**config.mk**
```make
export PLATFORM = ihp-sg13g2
export DESIGN_NAME = line_fifo_segmented_flat
export DESIGN_NICKNAME = d
export VERILOG_FILES = /design/src/rtl/line_fifo_segmented_if.sv /design/src/rtl/line_fifo_segmented.sv /design/src/flat_wrapper.sv
export SDC_FILE = /design/constraint.sdc
export NUM_CORES = 1
export LEC_CHECK = 0
export BUFFER_PORTS_ARGS = -buffer_cell sg13g2_buf_2
export CORE_ASPECT_RATIO = 0.6
export CORE_MARGIN = 35
export CORE_UTILIZATION = 50
export CTS_CLUSTER_DIAMETER = 150
export DETAILED_ROUTE_END_ITERATION = 6
export MAX_ROUTING_LAYER = Metal4
export PLACE_DENSITY = 0.72
export SLEW_MARGIN = 5
export SYNTH_ARGS = -nofsm -noshare
export SYNTH_HDL_FRONTEND = slang
export SYNTH_SLANG_ARGS = --single-unit
```
**constraint.sdc**
```tcl
create_clock -name clk -period 1.25 [get_ports clk]
set_input_delay 0.0625 -clock clk [delete_from_list [all_inputs] [get_ports clk]]
set_output_delay 0.0625 -clock clk [all_outputs]
set_load 0.01 [all_outputs]
```
**src/rtl/line_fifo_segmented_if.sv**
```systemverilog
// ---------------------------------------------------------------------------
// line_fifo_segmented_if
// Handshake / data bundle between a pixel stream producer and the
// segmented line FIFO.
//
// Signals (direction seen from the FIFO, i.e. the slave modport):
//   cfg_load      in   strobe: latch cfg_segments and flush contents
//   cfg_segments  in   requested active segment count
//   push          in   write request
//   data_in       in   write data
//   pop           in   read request
//   data_out      out  registered read data
//   data_valid    out  data_out holds a word popped on the previous cycle
//   count         out  words stored
//   full          out  count == capacity (running only)
//   empty         out  count == 0
//   ready         out  FIFO is running
//   no_config     out  FIFO has never been configured since reset
//   overflow      out  sticky rejected-push flag   (LINE_FIFO_ERR_FLAGS_EN)
//   underflow     out  sticky rejected-pop flag    (LINE_FIFO_ERR_FLAGS_EN)
//
// Optional feature macro: LINE_FIFO_ERR_FLAGS_EN
// ---------------------------------------------------------------------------
interface line_fifo_segmented_if #(
  parameter int DATA_WIDTH   = 8,
  parameter int NUM_SEGMENTS = 4,
  parameter int SEG_DEPTH    = 8
);
  localparam int SEG_W = $clog2(NUM_SEGMENTS + 1);
  localparam int CNT_W = $clog2(NUM_SEGMENTS * SEG_DEPTH + 1);

  logic                  cfg_load;
  logic [SEG_W-1:0]      cfg_segments;
  logic                  push;
  logic [DATA_WIDTH-1:0] data_in;
  logic                  pop;
  logic [DATA_WIDTH-1:0] data_out;
  logic                  data_valid;
  logic [CNT_W-1:0]      count;
  logic                  full;
  logic                  empty;
  logic                  ready;
  logic                  no_config;
`ifdef LINE_FIFO_ERR_FLAGS_EN
  logic                  overflow;
  logic                  underflow;
`endif

  modport master (
    output cfg_load, cfg_segments, push, data_in, pop,
`ifdef LINE_FIFO_ERR_FLAGS_EN
    input  overflow, underflow,
`endif
    input  data_out, data_valid, count, full, empty, ready, no_config
  );

  modport slave (
    input  cfg_load, cfg_segments, push, data_in, pop,
`ifdef LINE_FIFO_ERR_FLAGS_EN
    output overflow, underflow,
`endif
    output data_out, data_valid, count, full, empty, ready, no_config
  );
endinterface

```
**src/rtl/line_fifo_segmented.sv**
```systemverilog
// ---------------------------------------------------------------------------
// line_fifo_segmented
// Runtime-configurable line buffer FIFO. One RAM of NUM_SEGMENTS*SEG_DEPTH
// words; the active depth is cfg_segments*SEG_DEPTH and pointers wrap at
// that active depth, so the segment count can change without resynthesis.
// Every accepted reconfiguration passes through a one-cycle flush that
// discards all contents.
//
// Ports:
//   clk      in  clock, rising edge
//   reset_n  in  asynchronous active-low reset
//   fifo     line_fifo_segmented_if.slave (config, push/pop, data, status)
//
// Optional feature macro: LINE_FIFO_ERR_FLAGS_EN
//   defined   -> sticky overflow/underflow flags, cleared by reset or an
//                accepted cfg_load
//   undefined -> flags and their logic absent
// ---------------------------------------------------------------------------
module line_fifo_segmented #(
  parameter int DATA_WIDTH   = 8,
  parameter int NUM_SEGMENTS = 4,
  parameter int SEG_DEPTH    = 8
) (
  input  logic                 clk,
  input  logic                 reset_n,
  line_fifo_segmented_if.slave fifo
);

  localparam int DEPTH = NUM_SEGMENTS * SEG_DEPTH;
  localparam int AW    = (DEPTH > 1) ? $clog2(DEPTH) : 1;
  localparam int SEG_W = $clog2(NUM_SEGMENTS + 1);
  localparam int CNT_W = $clog2(DEPTH + 1);

  typedef enum logic [1:0] {
    S_UNCONF = 2'd0,
    S_FLUSH  = 2'd1,
    S_RUN    = 2'd2
  } state_t;

  state_t                state_q;
  state_t                state_d;

  logic [SEG_W-1:0]      seg_pend_q;
  logic [CNT_W-1:0]      capacity_q;
  logic [CNT_W-1:0]      count_q;
  logic [AW-1:0]         wr_ptr_q;
  logic [AW-1:0]         rd_ptr_q;
  logic [DATA_WIDTH-1:0] mem [DEPTH];

  logic [DATA_WIDTH-1:0] rd_data_p1;
  logic                  vld_p1;

  logic                  cfg_ok;
  logic                  take_cfg;
  logic                  run_ops;
  logic                  full_c;
  logic                  empty_c;
  logic                  pop_acc;
  logic                  push_acc;
  logic                  wr_last;
  logic                  rd_last;
  logic [AW-1:0]         wr_ptr_nxt;
  logic [AW-1:0]         rd_ptr_nxt;
  logic                  ready_c;
  logic                  no_config_c;

  // A load request only counts when it asks for 1..NUM_SEGMENTS segments.
  assign cfg_ok   = fifo.cfg_load
                  && (fifo.cfg_segments != '0)
                  && (fifo.cfg_segments <= SEG_W'(NUM_SEGMENTS));
  // The flush cycle itself cannot be re-entered by another load.
  assign take_cfg = cfg_ok && (state_q != S_FLUSH);

  // An accepted reconfiguration overrides any push/pop in the same cycle.
  assign run_ops  = (state_q == S_RUN) && !take_cfg;

  assign full_c   = (state_q == S_RUN) && (count_q == capacity_q);
  assign empty_c  = (count_q == '0);

  assign pop_acc  = run_ops && fifo.pop && !empty_c;
  assign push_acc = run_ops && fifo.push && (!full_c || pop_acc);

  // Pointers wrap at the active capacity, not at the physical RAM depth.
  assign wr_last    = (CNT_W'(wr_ptr_q) == (capacity_q - CNT_W'(1)));
  assign rd_last    = (CNT_W'(rd_ptr_q) == (capacity_q - CNT_W'(1)));
  assign wr_ptr_nxt = wr_last ? '0 : (wr_ptr_q + AW'(1));
  assign rd_ptr_nxt = rd_last ? '0 : (rd_ptr_q + AW'(1));

  always_comb begin
    state_d     = state_q;
    ready_c     = 1'b0;
    no_config_c = 1'b0;
    case (state_q)
      S_UNCONF: begin
        no_config_c = 1'b1;
        if (cfg_ok) state_d = S_FLUSH;
      end
      S_FLUSH: begin
        state_d = S_RUN;
      end
      S_RUN: begin
        ready_c = 1'b1;
        if (cfg_ok) state_d = S_FLUSH;
      end
      default: begin
        state_d = S_UNCONF;
      end
    endcase
  end

  always_ff @(posedge clk or negedge reset_n) begin
    if (!reset_n) begin
      state_q    <= S_UNCONF;
      seg_pend_q <= '0;
      capacity_q <= '0;
      wr_ptr_q   <= '0;
      rd_ptr_q   <= '0;
      count_q    <= '0;
    end else begin
      state_q <= state_d;
      if (take_cfg) seg_pend_q <= fifo.cfg_segments;
      if (state_q == S_FLUSH) begin
        capacity_q <= CNT_W'(seg_pend_q) * CNT_W'(SEG_DEPTH);
        wr_ptr_q   <= '0;
        rd_ptr_q   <= '0;
        count_q    <= '0;
      end else begin
        if (push_acc) wr_ptr_q <= wr_ptr_nxt;
        if (pop_acc)  rd_ptr_q <= rd_ptr_nxt;
        if (push_acc && !pop_acc)      count_q <= count_q + CNT_W'(1);
        else if (pop_acc && !push_acc) count_q <= count_q - CNT_W'(1);
      end
    end
  end

  // Storage array: no reset, contents are only meaningful below count.
  always_ff @(posedge clk) begin
    if (push_acc) mem[wr_ptr_q] <= fifo.data_in;
  end

  // ---- stage p1: registered read data, one cycle after the accepted pop ----
  always_ff @(posedge clk or negedge reset_n) begin
    if (!reset_n) begin
      rd_data_p1 <= '0;
      vld_p1     <= 1'b0;
    end else begin
      vld_p1 <= pop_acc;
      if (pop_acc) rd_data_p1 <= mem[rd_ptr_q];
    end
  end

`ifdef LINE_FIFO_ERR_FLAGS_EN
  logic overflow_q;
  logic underflow_q;

  always_ff @(posedge clk or negedge reset_n) begin
    if (!reset_n) begin
      overflow_q  <= 1'b0;
      underflow_q <= 1'b0;
    end else if (take_cfg) begin
      overflow_q  <= 1'b0;
      underflow_q <= 1'b0;
    end else begin
      if (run_ops && fifo.push && !push_acc) overflow_q  <= 1'b1;
      if (run_ops && fifo.pop && empty_c)    underflow_q <= 1'b1;
    end
  end

  assign fifo.overflow  = overflow_q;
  assign fifo.underflow = underflow_q;
`endif

  assign fifo.data_out   = rd_data_p1;
  assign fifo.data_valid = vld_p1;
  assign fifo.count      = count_q;
  assign fifo.full       = full_c;
  assign fifo.empty      = empty_c;
  assign fifo.ready      = ready_c;
  assign fifo.no_config  = no_config_c;

endmodule

```
**src/flat_wrapper.sv**
```systemverilog
// flat-port wrapper written by rule: the top's interface ports become plain ports
module line_fifo_segmented_flat 
#(
  parameter int DATA_WIDTH   = 8,
  parameter int NUM_SEGMENTS = 4,
  parameter int SEG_DEPTH    = 8
)
  (clk, reset_n, fifo_cfg_load, fifo_cfg_segments, fifo_push, fifo_data_in, fifo_pop, fifo_data_out, fifo_data_valid, fifo_count, fifo_full, fifo_empty, fifo_ready, fifo_no_config);
  line_fifo_segmented_if #(.DATA_WIDTH(DATA_WIDTH), .NUM_SEGMENTS(NUM_SEGMENTS), .SEG_DEPTH(SEG_DEPTH)) fifo_i ();
  input  logic clk;
  input  logic reset_n;
  input wire logic [$bits(fifo_i.cfg_load)-1:0] fifo_cfg_load;
  input wire logic [$bits(fifo_i.cfg_segments)-1:0] fifo_cfg_segments;
  input wire logic [$bits(fifo_i.push)-1:0] fifo_push;
  input wire logic [$bits(fifo_i.data_in)-1:0] fifo_data_in;
  input wire logic [$bits(fifo_i.pop)-1:0] fifo_pop;
  output wire logic [$bits(fifo_i.data_out)-1:0] fifo_data_out;
  output wire logic [$bits(fifo_i.data_valid)-1:0] fifo_data_valid;
  output wire logic [$bits(fifo_i.count)-1:0] fifo_count;
  output wire logic [$bits(fifo_i.full)-1:0] fifo_full;
  output wire logic [$bits(fifo_i.empty)-1:0] fifo_empty;
  output wire logic [$bits(fifo_i.ready)-1:0] fifo_ready;
  output wire logic [$bits(fifo_i.no_config)-1:0] fifo_no_config;
  assign fifo_i.cfg_load = fifo_cfg_load;
  assign fifo_i.cfg_segments = fifo_cfg_segments;
  assign fifo_i.push = fifo_push;
  assign fifo_i.data_in = fifo_data_in;
  assign fifo_i.pop = fifo_pop;
  assign fifo_data_out = fifo_i.data_out;
  assign fifo_data_valid = fifo_i.data_valid;
  assign fifo_count = fifo_i.count;
  assign fifo_full = fifo_i.full;
  assign fifo_empty = fifo_i.empty;
  assign fifo_ready = fifo_i.ready;
  assign fifo_no_config = fifo_i.no_config;
  line_fifo_segmented #(.DATA_WIDTH(DATA_WIDTH), .NUM_SEGMENTS(NUM_SEGMENTS), .SEG_DEPTH(SEG_DEPTH)) u_core (.clk(clk), .reset_n(reset_n), .fifo(fifo_i));
endmodule
```
**ihp-sg13g2_excerpts/config.mk**
```make
# From ihp-sg13g2/config.mk (excerpt)
# A value set with ?= is a default, which the design's own settings replace.
export DONT_USE_CELLS += \
sg13g2_lgcp_1 \
sg13g2_sighold \
sg13g2_slgcp_1 \
sg13g2_dfrbp_2
export CORE_MARGIN ?= 17.5
export PLACE_DENSITY ?= 0.65
export MIN_ROUTING_LAYER    ?= Metal2
export MAX_ROUTING_LAYER    ?= Metal5
```
**ihp-sg13g2_excerpts/tech.lef**
```lef
# From ihp-sg13g2/lef/sg13g2_tech.lef (excerpt)
LAYER Metal2
  TYPE ROUTING ;
  DIRECTION VERTICAL ;
  PITCH 0.48 ;
  WIDTH 0.20 ;
END Metal2
LAYER Metal3
  TYPE ROUTING ;
  DIRECTION HORIZONTAL ;
  PITCH 0.42 ;
  WIDTH 0.20 ;
END Metal3
LAYER Metal4
  TYPE ROUTING ;
  DIRECTION VERTICAL ;
  PITCH 0.48 ;
  WIDTH 0.20 ;
END Metal4
LAYER Metal5
  TYPE ROUTING ;
  DIRECTION HORIZONTAL ;
  PITCH 0.42 ;
  WIDTH 0.20 ;
END Metal5
# From ihp-sg13g2/lef/sg13g2_stdcell.lef (excerpt)
SITE CoreSite
  CLASS CORE ;
  SIZE 0.48 BY 3.78 ;
END CoreSite
```
**ihp-sg13g2_excerpts/setRC.tcl**
```tcl
# From ihp-sg13g2/setRC.tcl (excerpt)
# Resistance in kohm and capacitance in pF, per um of wire. Final timing uses extracted values instead.
set_layer_rc -layer Metal2 -resistance 2.53519E-03 -capacitance 1.69121E-04
set_layer_rc -layer Metal3 -resistance 1.54329E-03 -capacitance 1.82832E-04
set_layer_rc -layer Metal4 -resistance 6.31424E-04 -capacitance 1.66454E-04
set_layer_rc -layer Metal5 -resistance 6.84051E-04 -capacitance 8.57431E-05
set_wire_rc -signal -resistance 2.07259E-03 -capacitance 1.73072E-04
set_wire_rc -clock -resistance 2.48603E-03 -capacitance 1.44812E-04
```
**ihp-sg13g2_excerpts/cells.lib**
```liberty
/* Excerpt of the cell library that the flow read, with its values unchanged. Cells: for some kinds
   of gate, the type with the most total area after synthesis (run 1). It also covers part of the
   worst setup path after layout (run 1). Delay tables are given for some arcs of that path, cut to
   the rows and columns near its slews and loads. Where several tables fit an arc's edges, the
   slowest sets its delay; tables that set no delay on this path are left out. Everything else is
   left out. */
/* ihp-sg13g2/lib/sg13g2_stdcell_typ_1p20V_25C.lib */
library (sg13g2_stdcell_typ_1p20V_25C) {
  delay_model : table_lookup;
  capacitive_load_unit (1,pf);
  leakage_power_unit : "1pW";
  time_unit : "1ns";
  voltage_unit : "1V";
  nom_temperature : 25;
  nom_voltage : 1.2;
  operating_conditions (sg13g2_stdcell_typ_1p20V_25C) {
    process : 1;
    temperature : 25;
    voltage : 1.2;
  }
  lu_table_template (TIMING_DELAY_7x7ds1) {
    variable_1 : input_net_transition;
    variable_2 : total_output_net_capacitance;
  }
  cell (sg13g2_buf_1) {
    area : 7.2576;
    cell_leakage_power : 110.317;
    pin (X) {
      direction : "output";
      function : "A";
    }
    pin (A) {
      direction : "input";
      capacitance : 0.00226339;
    }
  }
  cell (sg13g2_buf_2) {
    area : 9.072;
    pin (X) {
      direction : "output";
      function : "A";
      timing () {
        related_pin : "A";
        timing_sense : positive_unate;
        timing_type : combinational;
        cell_fall (TIMING_DELAY_7x7ds1) {
          index_1 ("0.0186, 0.0966, 0.174");
          index_2 ("0.001, 0.0468, 0.078");
          values ( \
            "0.0610477, 0.122568, 0.157706", \
            "0.0973287, 0.160149, 0.195372", \
            "0.121182, 0.185907, 0.221283" \
          );
        }
      }
    }
    pin (A) {
      direction : "input";
      capacitance : 0.00261926;
    }
  }
  cell (sg13g2_dfrbpq_1) {
    area : 48.9888;
    cell_leakage_power : 510.516;
    pin (Q) {
      direction : "output";
      function : "IQ";
    }
    pin (CLK) {
      direction : "input";
      capacitance : 0.00276968;
    }
    pin (D) {
      direction : "input";
      capacitance : 0.00141962;
    }
    pin (RESET_B) {
      direction : "input";
      capacitance : 0.00508666;
    }
    ff (IQ,IQN) {
      clear : "RESET_B'";
      clocked_on : "CLK";
      next_state : "D";
    }
  }
  cell (sg13g2_dfrbpq_2) {
    area : 50.8032;
    pin (Q) {
      direction : "output";
      function : "IQ";
      timing () {
        related_pin : "CLK";
        timing_sense : non_unate;
        timing_type : rising_edge;
        cell_fall (TIMING_DELAY_7x7ds1) {
          index_1 ("0.0186, 0.0966");
          index_2 ("0.001, 0.0468, 0.078");
          values ( \
            "0.166796, 0.229169, 0.264228", \
            "0.204373, 0.266674, 0.301771" \
          );
        }
      }
    }
    pin (CLK) {
      direction : "input";
      capacitance : 0.00277906;
    }
    pin (D) {
      direction : "input";
      capacitance : 0.00142328;
    }
    pin (RESET_B) {
      direction : "input";
      capacitance : 0.00513072;
    }
    ff (IQ,IQN) {
      clear : "RESET_B'";
      clocked_on : "CLK";
      next_state : "D";
    }
  }
  cell (sg13g2_mux2_1) {
    area : 18.144;
    cell_leakage_power : 246.339;
    pin (X) {
      direction : "output";
      function : "(!S*A0)+(S*A1)";
      timing () {
        related_pin : "S";
        timing_sense : negative_unate;
        timing_type : combinational;
        when : "(A0 * !A1)";
        cell_fall (TIMING_DELAY_7x7ds1) {
          index_1 ("0.0186, 0.0966");
          index_2 ("0.001, 0.0234");
          values ( \
            "0.138607, 0.204684", \
            "0.171992, 0.237997" \
          );
        }
      }
    }
    pin (A0) {
      direction : "input";
      capacitance : 0.00278055;
    }
    pin (A1) {
      direction : "input";
      capacitance : 0.00288461;
    }
    pin (S) {
      direction : "input";
      capacitance : 0.00505031;
    }
  }
  cell (sg13g2_nand4_1) {
    area : 10.8864;
    pin (Y) {
      direction : "output";
      function : "!(A*B*C*D)";
      timing () {
        related_pin : "A";
        timing_sense : negative_unate;
        timing_type : combinational;
        cell_rise (TIMING_DELAY_7x7ds1) {
          index_1 ("0.0186, 0.0966");
          index_2 ("0.001, 0.0234");
          values ( \
            "0.0272544, 0.0907524", \
            "0.0525253, 0.133998" \
          );
        }
      }
      timing () {
        related_pin : "B";
        timing_sense : negative_unate;
        timing_type : combinational;
        cell_fall (TIMING_DELAY_7x7ds1) {
          index_1 ("0.0186, 0.0966, 0.174");
          index_2 ("0.001, 0.0234");
          values ( \
            "0.0712232, 0.249198", \
            "0.0971045, 0.281225", \
            "0.115536, 0.311595" \
          );
        }
      }
    }
    pin (A) {
      direction : "input";
      capacitance : 0.00287103;
    }
    pin (B) {
      direction : "input";
      capacitance : 0.00301034;
    }
    pin (C) {
      direction : "input";
      capacitance : 0.00302907;
    }
    pin (D) {
      direction : "input";
      capacitance : 0.00299934;
    }
  }
  cell (sg13g2_nor2_1) {
    area : 7.2576;
    cell_leakage_power : 82.9235;
    pin (Y) {
      direction : "output";
      function : "!(A+B)";
    }
    pin (A) {
      direction : "input";
      capacitance : 0.00304068;
    }
    pin (B) {
      direction : "input";
      capacitance : 0.00291906;
    }
  }
  cell (sg13g2_nor2_2) {
    area : 10.8864;
    pin (Y) {
      direction : "output";
      function : "!(A+B)";
      timing () {
        related_pin : "B";
        timing_sense : negative_unate;
        timing_type : combinational;
        cell_fall (TIMING_DELAY_7x7ds1) {
          index_1 ("0.0186, 0.0966, 0.174");
          index_2 ("0.001, 0.0234, 0.039");
          values ( \
            "0.0197571, 0.0476104, 0.0650549", \
            "0.0386333, 0.0870498, 0.10944", \
            "0.0485818, 0.112864, 0.141504" \
          );
        }
      }
    }
    pin (A) {
      direction : "input";
      capacitance : 0.00580332;
    }
    pin (B) {
      direction : "input";
      capacitance : 0.00560432;
    }
  }
  cell (sg13g2_nor3_2) {
    area : 16.3296;
    pin (Y) {
      direction : "output";
      function : "!(A+B+C)";
      timing () {
        related_pin : "A";
        timing_sense : negative_unate;
        timing_type : combinational;
        cell_rise (TIMING_DELAY_7x7ds1) {
          index_1 ("0.0186, 0.0966, 0.174, 0.3294, 0.6408");
          index_2 ("0.001, 0.0468");
          values ( \
            "0.0698204, 0.274513", \
            "0.0948904, 0.301871", \
            "0.109775, 0.323608", \
            "0.128533, 0.362803", \
            "0.149125, 0.428172" \
          );
        }
      }
    }
    pin (A) {
      direction : "input";
      capacitance : 0.00575969;
    }
    pin (B) {
      direction : "input";
      capacitance : 0.0057518;
    }
    pin (C) {
      direction : "input";
      capacitance : 0.00557185;
    }
  }
  cell (sg13g2_o21ai_1) {
    area : 9.072;
    cell_leakage_power : 126.64;
    pin (Y) {
      direction : "output";
      function : "!((A1+A2)*B1)";
    }
    pin (A1) {
      direction : "input";
      capacitance : 0.00337155;
    }
    pin (A2) {
      direction : "input";
      capacitance : 0.0033406;
    }
    pin (B1) {
      direction : "input";
      capacitance : 0.00320963;
    }
  }
}
```
Yosys cells after proc, flatten, opt, wreduce, memory -nomap -nowiden
Memory sizes are Yosys's and may differ from the RTL's. A register that Yosys moved wholly into a read port is not among the register bits.
Cells that the tools add are included.
{"block": "word_totals", "ff_bits": 25, "ram_bits": 256, "in_bits": 16, "mem_count": 1}
{"block": "classes", "addsub": 5, "n_lt_le_gt_ge": 1, "eq_ne": 7, "mux": 15, "n_reduce_logical": 25}
{"memory": "u_core.mem", "words": 32, "width": 8, "read_ports": 1, "rd_clocked_by_memory_dff": 1, "wr": 1, "line_no": "line_fifo_segmented.sv:48", "rtl": "logic [DATA_WIDTH-1:0] mem [DEPTH];"}
{"operator": "two-way mux 5 bit", "count": 6}
{"operator": "two-way mux 6 bit", "count": 3}
{"operator": "equality test 5 x 6 -> 1 bit", "count": 2}
{"operator": "subtractor 6 x 1 -> 6 bit (second input constant)", "count": 2}
{"operator": "logical AND 1 bit", "count": 11}
{"operator": "adder 5 x 1 -> 5 bit (second input constant)", "count": 2}
{"operator": "adder 6 x 1 -> 6 bit (second input constant)", "count": 1}
{"operator": "equality test 6 bit", "count": 1}
{"operator": "zero test 1 bit", "count": 6}
{"operator": "zero test 6 bit", "count": 1}
{"operator": "nonzero test 3 bit", "count": 2}
{"operator": "two-way mux 1 bit", "count": 4}
{"operator": "inequality test 2 x 1 -> 1 bit (second input constant)", "count": 2}
{"operator": "case mux 2 bit (2 select lines)", "count": 1}
{"operator": "nonzero test 2 bit", "count": 2}
{"operator": "<= comparator 3 bit (second input constant)", "count": 1}
{"operator": "equality test 2 x 1 -> 1 bit (second input constant)", "count": 1}
{"operator": "equality test 2 bit (second input constant)", "count": 1}
{"operator": "zero test 2 bit", "count": 1}
{"operator": "two-way mux 2 bit", "count": 1}
{"operator": "OR reduction 2 bit", "count": 1}
{"operator": "logical OR 1 bit", "count": 1}

Longest topological paths before layout
Gate-level depths: netlist (run 1).
{"block": "depth", "word_depth": 15, "depth_mapped": 11, "ltp_nobuf": 7}

Least setup slack after synthesis (run 1)
No wires, ideal clock.
{"block": "synth_path", "path_kind": "reg-to-reg", "start": "register u_core.state_q[0]", "end": "memory u_core.mem[28][0]", "t_arrival_ns": 1.263, "required_ns": 1.128, "path_slack_ns": -0.136, "path_stages_with_launch": 10, "n_path_buf": 3, "synth_period_minus_slack_ns": 1.386, "cell_sequence": "dfrbpq_1 nand2b_2 inv_1 and3_1 buf_2 nand2b_1 buf_8 nor4_1 buf_4 mux2_1"}
{"block": "synth_via", "elab_chain_len": 10, "word_cells_on_any_way": 14}
{"element": "from (decl)", "line_no": "line_fifo_segmented.sv:40", "rtl": "state_t state_q;"}
{"element": "from (signal assigned)", "line_no": "line_fifo_segmented.sv:120", "rtl": "state_q <= state_d;"}
{"element": "inequality test 2 x 1 -> 1 bit", "line_no": "line_fifo_segmented.sv:72", "rtl": "assign take_cfg = cfg_ok && (state_q != S_FLUSH);"}
{"element": "logical AND 1 bit", "line_no": "line_fifo_segmented.sv:72"}
{"element": "zero test 1 bit", "line_no": "line_fifo_segmented.sv:75", "rtl": "assign run_ops = (state_q == S_RUN) && !take_cfg;"}
{"element": "logical AND 1 bit", "line_no": "line_fifo_segmented.sv:75"}
{"element": "logical AND 1 bit (2 in a row)", "line_no": "line_fifo_segmented.sv:80", "rtl": "assign pop_acc = run_ops && fifo.pop && !empty_c;"}
{"element": "logical OR 1 bit", "line_no": "line_fifo_segmented.sv:81", "rtl": "assign push_acc = run_ops && fifo.push && (!full_c || pop_acc);"}
{"element": "logical AND 1 bit (*)", "line_no": "line_fifo_segmented.sv:81"}
{"element": "two-way mux 1 bit (*)", "line_no": "line_fifo_segmented.sv:138", "rtl": "if (push_acc) mem[wr_ptr_q] <= fifo.data_in;"}
{"element": "two-way mux 1 bit (implied by the code) (*)", "line_no": "line_fifo_segmented.sv:138"}
{"element": "to (decl)", "line_no": "line_fifo_segmented.sv:48"}
Mark *: on every way between the ends. The rest lies on a longest branch, timed or not.

Final worst setup path (run 1)
{"block": "layout_path", "start": "register u_core.count_q[2] (netlist: u_core.fifo.count[2])", "end": "memory u_core.mem[14][1]"}
{"block": "layout_via", "elab_chain_len": 7, "word_cells_on_any_way": 10}
{"element": "from (decl)", "line_no": "line_fifo_segmented.sv:45", "rtl": "logic [CNT_W-1:0] count_q;"}
{"element": "from (signal assigned)", "line_no": "line_fifo_segmented.sv:130", "rtl": "if (push_acc && !pop_acc) count_q <= count_q + CNT_W'(1);"}
{"element": "from (signal assigned)", "line_no": "line_fifo_segmented.sv:131", "rtl": "else if (pop_acc && !push_acc) count_q <= count_q - CNT_W'(1);"}
{"element": "equality test 6 bit / zero test 6 bit (equally long branches)", "line_no": "line_fifo_segmented.sv:77, line_fifo_segmented.sv:78"}
{"element": "logical AND 1 bit / zero test 1 bit (equally long branches)", "line_no": "line_fifo_segmented.sv:77, line_fifo_segmented.sv:80"}
{"element": "zero test 1 bit / logical AND 1 bit (equally long branches)", "line_no": "line_fifo_segmented.sv:81, line_fifo_segmented.sv:80"}
{"element": "logical OR 1 bit (*)", "line_no": "line_fifo_segmented.sv:81"}
{"element": "logical AND 1 bit (*)", "line_no": "line_fifo_segmented.sv:81"}
{"element": "two-way mux 1 bit (*)", "line_no": "line_fifo_segmented.sv:138"}
{"element": "two-way mux 1 bit (implied by the code) (*)", "line_no": "line_fifo_segmented.sv:138"}
Marked as above.

Use of the excerpt's cells after synthesis (run 1)
{"cell_type": "dfrbpq_1", "count": 289, "total_area_um2": 14157.8}
{"cell_type": "mux2_1", "count": 274, "total_area_um2": 4971.5}
{"cell_type": "buf_1", "count": 56, "total_area_um2": 406.4}
{"cell_type": "buf_2", "count": 26, "total_area_um2": 235.9}
{"cell_type": "o21ai_1", "count": 24, "total_area_um2": 217.7}
{"cell_type": "nor2_1", "count": 29, "total_area_um2": 210.5}
{"cell_type": "nor3_2", "count": 11, "total_area_um2": 179.6}
{"cell_type": "nand4_1", "count": 9, "total_area_um2": 98.0}
{"cell_type": "nor2_2", "count": 1, "total_area_um2": 10.9}
{"cell_type": "types not in the excerpt (27)", "count": 280, "total_area_um2": 4844.2}
{"cell_type": "total", "count": 999, "total_area_um2": 25332.4}

Cell delays on the worst setup path of the routed design (run 1)
With extracted wires. A load is pins plus wire; the timer also models wire resistance, so a delay can differ from the table's value at that load.
{"block": "layout_launch", "path_kind": "reg-to-reg", "launch_clk_at_ns": 0.2653}
{"cell_type": "dfrbpq_2", "pins": "CLK -> Q", "edge_in_out": "rise -> fall", "wire_delay_in_ns": 0.0000, "in_slew_ns": 0.0237, "fanout": 2, "load_pF": 0.0122, "arc_delay_ns": 0.1844}
{"cell_type": "nor3_2", "pins": "A -> Y", "edge_in_out": "fall -> rise", "wire_delay_in_ns": 0.0002, "in_slew_ns": 0.0320, "fanout": 2, "load_pF": 0.0138, "arc_delay_ns": 0.1312}
{"cell_type": "nand4_1", "pins": "B -> Y", "edge_in_out": "rise -> fall", "wire_delay_in_ns": 0.0003, "in_slew_ns": 0.1190, "fanout": 2, "load_pF": 0.0127, "arc_delay_ns": 0.2005}
{"cell_type": "nor3_2", "pins": "A -> Y", "edge_in_out": "fall -> rise", "wire_delay_in_ns": 0.0001, "in_slew_ns": 0.1743, "fanout": 3, "load_pF": 0.0137, "arc_delay_ns": 0.1690}
{"cell_type": "nor2_2", "pins": "B -> Y", "edge_in_out": "rise -> fall", "wire_delay_in_ns": 0.0001, "in_slew_ns": 0.1247, "fanout": 3, "load_pF": 0.0307, "arc_delay_ns": 0.1075}
{"cell_type": "buf_2", "pins": "A -> X", "edge_in_out": "fall -> fall", "wire_delay_in_ns": 0.0007, "in_slew_ns": 0.0742, "fanout": 4, "load_pF": 0.0271, "arc_delay_ns": 0.1224}
{"cell_type": "nand4_1", "pins": "A -> Y", "edge_in_out": "fall -> rise", "wire_delay_in_ns": 0.0002, "in_slew_ns": 0.0542, "fanout": 1, "load_pF": 0.0060, "arc_delay_ns": 0.0549}
{"cell_type": "buf_4", "pins": "A -> X", "edge_in_out": "rise -> rise", "wire_delay_in_ns": 0.0001, "in_slew_ns": 0.0593, "fanout": 2, "load_pF": 0.0250, "arc_delay_ns": 0.1123}
{"cell_type": "buf_8", "pins": "A -> X", "edge_in_out": "rise -> rise", "wire_delay_in_ns": 0.0004, "in_slew_ns": 0.0419, "fanout": 6, "load_pF": 0.0628, "arc_delay_ns": 0.0904}
{"cell_type": "mux2_1", "pins": "S -> X", "edge_in_out": "rise -> fall", "wire_delay_in_ns": 0.0020, "in_slew_ns": 0.0439, "fanout": 1, "load_pF": 0.0080, "arc_delay_ns": 0.1700}
{"block": "layout_capture", "t_arrival_ns": 1.6122, "required_ns": 1.3919, "path_slack_ns": -0.2203}

==> flow_metrics.tcl, run 1 <==
set metrics [dict create \
    outcome "finished, violations left" \
    violations "setup timing" \
    grt.metal3_usage 0.138 \
    ys_ff_latch 289 \
    use_metal2 0.159 \
    synth_area_per_cell_um2 25.4 \
    cts.sink_count 289 \
    coreArea_um2 49400 \
    grt_pass1_wl_mm 74.9 \
    r2r_cells 9 \
    wl_metal2_mm 24.0 \
    cp-start-kind "flip-flop" \
    crit_type "reg2reg" \
    die_h_um 244 \
    max_stage_delay_ns 0.20 \
    endpoint "u_core.mem[14][1]" \
    p_per_area_nw_per_um2 863 \
    grt_use_metal4 0.000967 \
    cp_slowest_cell "nand4_1" \
    crit_chain "nor3_2, nand4_1, nor3_2, nor2_2, buf_2, nand4_1, buf_4, buf_8, mux2_1" \
    min_period_over_period 1.18 \
    synth_area_leaders "dfrbpq_1, mux2_1, mux4_1, buf_1, buf_4" \
    finalNetCount 1496 \
    crit_required_ns 1.39 \
    path_clk_slew_ns 0.02 \
    r2r_slack_ns -0.22 \
    rsz0062_at_grt "yes" \
    fin_crit_ns 1.47 \
    crit_start "u_core.fifo.count[2]" \
    num_vias 8933 \
    drcViolationCount 0 \
    cap_violations 0 \
    crit_family "simple AND/OR/NAND/NOR gates" \
    portBuffers 34 \
    r2r-start "u_core.fifo.count[2]" \
    metal3WireLength_mm 25.7 \
    synth_comb_area_leader "multiplexers" \
    cts_tree "done" \
    drv_fanout 0 \
    htree_levels 3 \
    dieArea_um2 88100 \
    postRouteWirelength_mm 51.0 \
    multi_input_area_um2 10100 \
    ctsRootBufferMaster "buf_16" \
    cp_num_buf_inv 3 \
    syn_inst 999 \
    synth_cell_types 36 \
    max_freq_ghz 0.680 \
    synth_simple_gate_area_frac 0.0612 \
    power_leakage_nw 1340 \
    register_area_um2 14200 \
    synth_warnings 1 \
    taps 0 \
    worst_slew_pin_slew_ns 0.413 \
    fill_cells 2119 \
    arrival_ns 1.61 \
    grt_pass1_vias 9903 \
    grt.busiest_layer "Metal2" \
    worst_slack_ns -0.220 \
    hold_viol_final 0 \
    start_util 0.513 \
    wl_metal4_mm 1.34 \
    endpoint_kind "flip-flop" \
    ant_nets 0 \
    synth_compound_area_frac 0.0274 \
    critical_path_cell_count 9 \
    place_congestion 0.577 \
    io_pins 35 \
    drv_slew 0 \
    placementRows 45 \
    grt_overflow 0 \
    ir_worst_vdd_mv 12.5 \
    worst_clock_skew_ns 0.00782 \
    cts_made_buffers 46 \
    antenna_cells 0 \
    netlist.top_cell.by_area "dfrbpq_1" \
    avgViaCountPerCell 6.02 \
    drt_iter0_markers 388 \
    synth-xor-area-share 0.00745 \
    grt_max_degree 9 \
    drive_gt1_frac 0.184 \
    area_growth_pct 28.0 \
    rr_endpoint "u_core.mem[14][1]" \
    timing.slew.headroom 0.835 \
    min_path_type "in2reg" \
    yosysSeqAreaShare 0.559 \
    muxShareOfSynthArea 0.296 \
    worstPathMaxFanout 6 \
    fp.dieW_um 361 \
    antenna_found_initial 0 \
    final-setup-viol-count 269 \
    dp_hpwl_mm 37.8 \
    clock_latency_ns 0.27 \
    total_power_mw 28.0 \
    clk_path_buf_depth 3 \
    netlist_area_um2 25300 \
    synth.top_cell.area_share 0.559 \
    pre_cts_slack_ns -0.328 \
    global_route.usage.total 0.102 \
    wl_per_cell_um 34.4 \
    first_pass_iters 4 \
]
-- area by class of cell --
class,instances,area share
Clock inverter,1,0.000168
Tie cell,256,0.0573
Timing Repair Buffer,290,0.121
Clock buffer,50,0.0700
Multi-Input combinational cell,585,0.312
Sequential cell,289,0.437
Inverter,12,0.00229
-- registers in the layout (all words and copies together), names as in the netlist --
name,count
u_core.mem,256
u_core.fifo.data_out,8
u_core.fifo.count,6
u_core.rd_ptr_q,5
u_core.wr_ptr_q,5
u_core.capacity_q,3
u_core.seg_pend_q,3
u_core.state_q,2
u_core.fifo.data_valid,1
-- per-stage QoR --
step	hold WS, ns	setup TNS, ns	utilization	std cells	area [um^2]
2_1_floorplan	0.160	-18.28	-	1254	27300
3_3_place_gp	0.274	-43.24	0.583	1398	28800
3_5_place_dp	0.280	-46.46	0.583	1398	28800
4_1_cts	0.0294	-19.72	0.641	1474	31700
5_1_grt	0.0406	-63.22	0.656	1483	32400
6_report	0.0606	-37.45	0.656	1483	32400
-- worst min path at each step --
stage                            start                 endpoint  depth (start not counted)
5_1_grt                fifo_data_in[3]        u_core.mem[28][3]                          2
3_5_place_dp   u_core.fifo.data_out[3]  u_core.fifo.data_out[3]                          2
6_report               fifo_data_in[3]        u_core.mem[28][3]                          2
2_1_floorplan                  reset_n     u_core.capacity_q[3]                          0
4_1_cts                fifo_data_in[3]        u_core.mem[28][3]                          2
3_3_place_gp   u_core.fifo.data_out[7]  u_core.fifo.data_out[7]                          2
-- synth_stat cells (all sizes together) --
cell / n
and3: 7
nand3: 22
nand4: 9
a21o: 6
xor2: 2
nor4: 7
a221oi: 7
dfrbpq: 289
tiehi: 1
and2: 12
o21ai: 24
nor2: 30
or3: 3
a21oi: 24
or2: 1
nor3: 19
inv: 12
mux4: 66
buf: 112
mux2: 274
or4: 1
nand2b: 13
nand2: 26
nand3b: 1
nor2b: 13
a22oi: 7
xnor2: 11
-- cell usage in the layout, fill, tap and decap left out, drive strengths merged, types with 11 or more instances in the layout --
master  instances
nor2b          13
tiehi         256
nor2           30
nor3           19
dfrbpq        289
nand2b         13
o21ai          24
and2           12
mux2          274
nand3          22
buf           338
xnor2          11
mux4           66
a21oi          24
inv            13
nand2          26
-- cell families after synthesis --
family | count (synthesis)
AO/OA/AOI/OAI | 68
AND/OR/NAND/NOR | 164
buffers and inverters | 124
other | 1
flip-flops | 289
XOR/XNOR | 13
multiplexers | 340
-- power by group --
| part | switching (mW) | total (mW) | internal (mW) |
|---|---|---|---|
| Sequential | 0.424 | 14.4 | 13.9 |
| Combinational | 2.03 | 4.96 | 2.92 |
| Clock | 2.83 | 8.64 | 5.82 |
-- timing repair --
action,in CTS,in global routing
setup buffers,26,23
endpoints found under the setup margin,274,283
hold endpoints to repair,4,0
hold buffers,2,0
resized for setup,63,80
pin swaps,20,34
-- worst register-to-register path, stage by stage (launching register included) --
cell      delay, ns
dfrbpq_2       0.18
nor3_2         0.13
nand4_1        0.20
nor3_2         0.17
nor2_2         0.11
buf_2          0.12
nand4_1        0.06
buf_4          0.11
buf_8          0.09
mux2_1         0.17
-- layer usage --
metal / part of all wire / up-vias
Metal5: 0 / -
Metal3: 0.50 / 160
Metal4: 0.026 / 0
Metal1: - / 4638
Metal2: 0.47 / 4135
No activity file was read; power rests on OpenSTA's default activity.
==> inputs of run 2 (changes only) <==
PLACE_DENSITY = default   (was 0.72)
PLACE_DENSITY_LB_ADDON = 0.3   (was default)
==> flow_metrics.tcl, run 2 (synthesis gave the netlist of run 1 again) <==
set metrics [dict create \
    outcome "finished, violations left" \
    violations "setup timing" \
    cp_slowest_cell "nor4_2" \
    ir_worst_vdd_mv 10.6 \
    dp_hpwl_mm 38.0 \
    dieArea_um2 88100 \
    metal3WireLength_mm 25.7 \
    fp.dieW_um 361 \
    cts_made_buffers 46 \
    drive_gt1_frac 0.168 \
    setup_tns_ns -38.30 \
    ant_nets 0 \
    path_clk_slew_ns 0.03 \
    worst_slew_pin_slew_ns 0.264 \
    cts_tree "done" \
    taps 0 \
    min_path_type "in2reg" \
    drt_iter0_markers 510 \
    postRouteWirelength_mm 51.9 \
    arrival_ns 1.63 \
    max_freq_ghz 0.674 \
    die_h_um 244 \
    crit_type "reg2reg" \
    antenna_found_initial 0 \
    htree_levels 3 \
    clk_path_buf_depth 3 \
    ctsRootBufferMaster "buf_16" \
    num_vias 9043 \
    max_stage_delay_ns 0.21 \
    worst_clock_skew_ns 0.00867 \
    power_leakage_nw 1350 \
    post_dp_cell_area_um2 29000 \
    top_register "u_core.mem" \
    place_congestion 0.569 \
    hold_depth 2 \
    p_per_area_nw_per_um2 861 \
    endpoint_kind "flip-flop" \
    largest_register_ff_count 256 \
    area_growth_pct 28.0 \
    min_period_over_period 1.19 \
    fin_crit_ns 1.48 \
    routed.top_layer "Metal4" \
    layout_common_cells "dfrbpq_1, mux2_1, tiehi" \
    drv_fanout 0 \
    dpl.cell_count 1403 \
    cts.sink_count 289 \
    r2r-start "u_core.fifo.count[2]" \
    hold_viol_final 0 \
    antenna_cells 0 \
    finalNonFillerCells 1493 \
    pre_cts_slack_ns -0.396 \
    final_common_cell "dfrbpq_1" \
    total_power_mw 27.9 \
    worstPathMaxFanout 7 \
    io_pins 35 \
    portBuffers 34 \
    rr_endpoint "u_core.mem[0][3]" \
    drv_slew 0 \
    r2r_cells 10 \
    placementRows 45 \
    avgViaCountPerCell 6.06 \
    endpoint "u_core.mem[0][3]" \
    design_area_um2 32400 \
    grt_pass1_vias 9825 \
    first_pass_iters 5 \
    crit_chain "nor3_2, buf_2, a21oi_2, nor3_2, nand2b_2, buf_8, buf_1, nor4_2, buf_2, mux2_1" \
    timing.slew.headroom 0.895 \
    wl_metal4_mm 1.29 \
    cp-start-kind "flip-flop" \
    grt_overflow 0 \
    worst_slack_ns -0.235 \
    grt_pass1_wl_mm 76.7 \
    finalNetCount 1506 \
    start_util 0.513 \
    final-setup-viol-count 279 \
    drcViolationCount 0 \
    global_route.usage.total 0.105 \
    crit_start "u_core.fifo.count[2]" \
    crit_required_ns 1.40 \
    wl_metal2_mm 24.9 \
    wl_per_cell_um 34.8 \
    r2r_slack_ns -0.23 \
    grt_max_degree 9 \
    coreArea_um2 49400 \
    cap_violations 0 \
    rsz0062_at_grt "yes" \
    clock_latency_ns 0.27 \
]
==> run 2: cell count changes in the layout (fill, tap and decap cells not counted), sizes merged <==
cell         change
dlygate4sd3      -1
buf             +11
==> run 2: how the worst min path moves through the flow <==
stage | from | end | slack, ns
global route | fifo_data_in[6] | u_core.mem[27][6] | 0.02
global placement | reset_n | u_core.wr_ptr_q[1] | 0.27
detailed placement | reset_n | u_core.wr_ptr_q[1] | 0.27
floorplan | reset_n | u_core.capacity_q[3] | 0.16
finish | fifo_data_in[6] | u_core.mem[27][6] | 0.06
CTS | fifo_data_in[7] | u_core.mem[20][7] | 0.02
==> run 2: critical path, delay by kind of cell (launching register included) <==
| kind | cells | cell delay, ns |
|---|---|---|
| flops | 1 | 0.18 |
| simple gates | 4 | 0.46 |
| mux | 1 | 0.17 |
| buf+inv | 4 | 0.46 |
| compound gates | 1 | 0.08 |
==> run 2: routing by layer <==
metal | global-route usage | up-vias
Metal1 | - | 4657
Metal2 | 0.168 | 4169
Metal3 | 0.138 | 217
Metal4 | 0.000677 | 0
Metal5 | - | -
==> run 2: metrics by stage <==
| step | utilization | hold slack (ns) |
|---|---|---|
| 2_1_floorplan | - | 0.160 |
| 3_3_place_gp | 0.587 | 0.273 |
| 3_5_place_dp | 0.587 | 0.271 |
| 4_1_cts | 0.653 | 0.0165 |
| 5_1_grt | 0.656 | 0.0174 |
| 6_report | 0.656 | 0.0577 |
==> run 2: final cells by class <==
cell class,count,area [um^2]
fill,2116,17000
tie,256,1860
sequential,289,14200
clock buffer,50,2270
timing repair buffer,300,4020
clock inverter,1,5.44
inverter,12,68.9
multi-input combinational,585,10000
==> run 2: report_power, final <==
group | switching (mW) | total [mW] | internal, mW
Sequential | 0.438 | 14.4 | 13.9
Clock | 2.88 | 8.70 | 5.82
Combinational | 2.03 | 4.83 | 2.80
Total | 5.34 | 27.9 | 22.6
==> run 2: timing repair <==
| item | in CTS | in global routing |
|---|---|---|
| hold endpoints to repair | 1 | 0 |
| endpoints found under the setup margin | 274 | 281 |
| hold buffers | 1 | 0 |
| setup buffers | 38 | 17 |
| pin swaps | 36 | 13 |
| gates resized for setup | 83 | 23 |
==> inputs of run 3 (changes only) <==
CORE_UTILIZATION = 55   (was 50)
==> flow_metrics.tcl, run 3 (synthesis gave the netlist of run 1 again) <==
set metrics [dict create \
    outcome "finished, violations left" \
    violations "setup timing" \
    drv_slew 0 \
    drive_gt1_frac 0.174 \
    cap_violations 0 \
    drv_fanout 0 \
    r2r-start "u_core.fifo.count[1]" \
    die_h_um 236 \
    worst_clock_skew_ns 0.00649 \
    metal3WireLength_mm 25.2 \
    min_period_over_period 1.19 \
    num_vias 8943 \
    postRouteWirelength_mm 50.4 \
    finalNetCount 1494 \
    post_dp_cell_area_um2 28900 \
    worst_slack_ns -0.241 \
    cp_num_buf_inv 4 \
    top_register "u_core.mem" \
    wl_per_cell_um 34.0 \
    grt_pass1_vias 9883 \
    path_clk_slew_ns 0.03 \
    final-setup-viol-count 267 \
    arrival_ns 1.68 \
    fill_cells 1783 \
    wl_metal2_mm 24.3 \
    first_pass_iters 5 \
    dpl.cell_count 1400 \
    hold_viol_final 0 \
    coreArea_um2 45000 \
    crit_chain "nor3_2, buf_1, a21oi_2, nor3_2, buf_2, nor2_2, buf_2, nand4_1, buf_4, mux2_1" \
    cts.sink_count 289 \
    layout_common_cells "dfrbpq_1, mux2_1, tiehi" \
    clk_path_buf_depth 3 \
    fin_util 0.712 \
    register_area_um2 14200 \
    r2r_cells 10 \
    worst_slew_pin_slew_ns 0.340 \
    grt_overflow 0 \
    dieArea_um2 82000 \
    portBuffers 34 \
    crit_required_ns 1.44 \
    rr_endpoint "u_core.mem[14][4]" \
    antenna_found_initial 0 \
    r2r_slack_ns -0.24 \
    finalNonFillerCells 1481 \
    grt_max_degree 9 \
    holdPathEnd "u_core.mem[9][1]" \
    crit_family "buffers and inverters" \
    hold_slack_ns 0.0404 \
    crit_type "reg2reg" \
    hold_depth 2 \
    dp_hpwl_mm 37.4 \
    antenna_cells 0 \
    endpoint_kind "flip-flop" \
    design_area_um2 32000 \
    ctsRootBufferMaster "buf_8" \
    drcViolationCount 0 \
    drt_iter0_markers 423 \
    taps 0 \
    start_util 0.563 \
    place_congestion 0.580 \
    cp_slowest_cell "dfrbpq_2" \
    ir_worst_vdd_mv 16.9 \
    ant_nets 0 \
    wl_metal4_um 868 \
    cts_made_buffers 46 \
    fp.dieW_um 347 \
    area_growth_pct 26.5 \
    placementRows 43 \
    min_path_type "in2reg" \
    final_common_cell "dfrbpq_1" \
    fin_crit_ns 1.49 \
    hp-start "fifo_data_in[1]" \
    pre_cts_slack_ns -0.344 \
    timing.slew.headroom 0.864 \
    rsz0062_at_grt "yes" \
    total_power_mw 27.3 \
    cts_tree "done" \
    clock_latency_ns 0.32 \
    p_per_area_nw_per_um2 852 \
    global_route.usage.total 0.110 \
    largest_register_ff_count 256 \
    max_stage_delay_ns 0.18 \
    worstPathMaxFanout 5 \
    avgViaCountPerCell 6.04 \
    io_pins 35 \
    power_leakage_nw 1090 \
    multi_input_area_um2 10100 \
    setup_tns_ns -41.74 \
    max_freq_ghz 0.670 \
    grt_pass1_wl_mm 75.2 \
    cp-start-kind "flip-flop" \
    htree_levels 3 \
]
==> run 3: changes by cell type in the layout (fill, tap and decap cells not counted), moves of 2 or more <==
cell	delta
a21oi_1	-3
nor4_1	-2
buf_2	+8
nor2_2	+2
a21oi_2	+3
buf_1	-17
nor4_2	+2
dlygate4sd3_1	+6
nor2_1	-2
nand2_2	-2
buf_8	+2
nand2_1	+2
buf_16	-12
==> run 3: report_power, final <==
part           switching [mW]  internal [mW]
Sequential              0.399           13.9
Combinational            2.07           2.89
Clock                    2.73           5.28
Total                    5.20           22.1
==> run 3: timing repair <==
action	4_1_cts	5_1_grt
hold endpoints to repair	13	3
pin swaps	22	22
gates cloned	0	0
hold buffers	6	1
setup endpoints to repair	273	281
resized for setup	52	40
setup buffers	21	9
==> run 3: worst max-delay path by stage <==
stage	from	endpoint	slack (ns)	cells after the start
after detailed placement	fifo_cfg_segments[0]	u_core.mem[15][7]	-0.34	10
final	u_core.fifo.count[1]	u_core.mem[14][4]	-0.24	10
after global routing	u_core.fifo.count[1]	u_core.mem[13][0]	-0.33	10
after global placement	fifo_cfg_segments[0]	u_core.mem[15][7]	-0.33	10
after CTS	u_core.fifo.count[0]	u_core.mem[14][0]	-0.18	9
after floorplan	u_core.fifo.count[1]	u_core.mem[29][0]	-0.11	10
==> run 3: area by class of cell <==
class,count,area share
Multi-Input combinational cell,585,0.315
Clock inverter,1,0.000170
Sequential cell,289,0.442
Clock buffer,50,0.0647
Timing Repair Buffer,288,0.118
Inverter,12,0.00221
Tie cell,256,0.0580
==> run 3: metal layers <==
metal / up-vias / GRT usage / share of wire
Metal1: 4628 / - / -
Metal2: 4182 / 0.172 / 0.48
Metal3: 133 / 0.147 / 0.50
Metal4: 0 / 0.000518 / 0.017
Metal5: - / - / 0
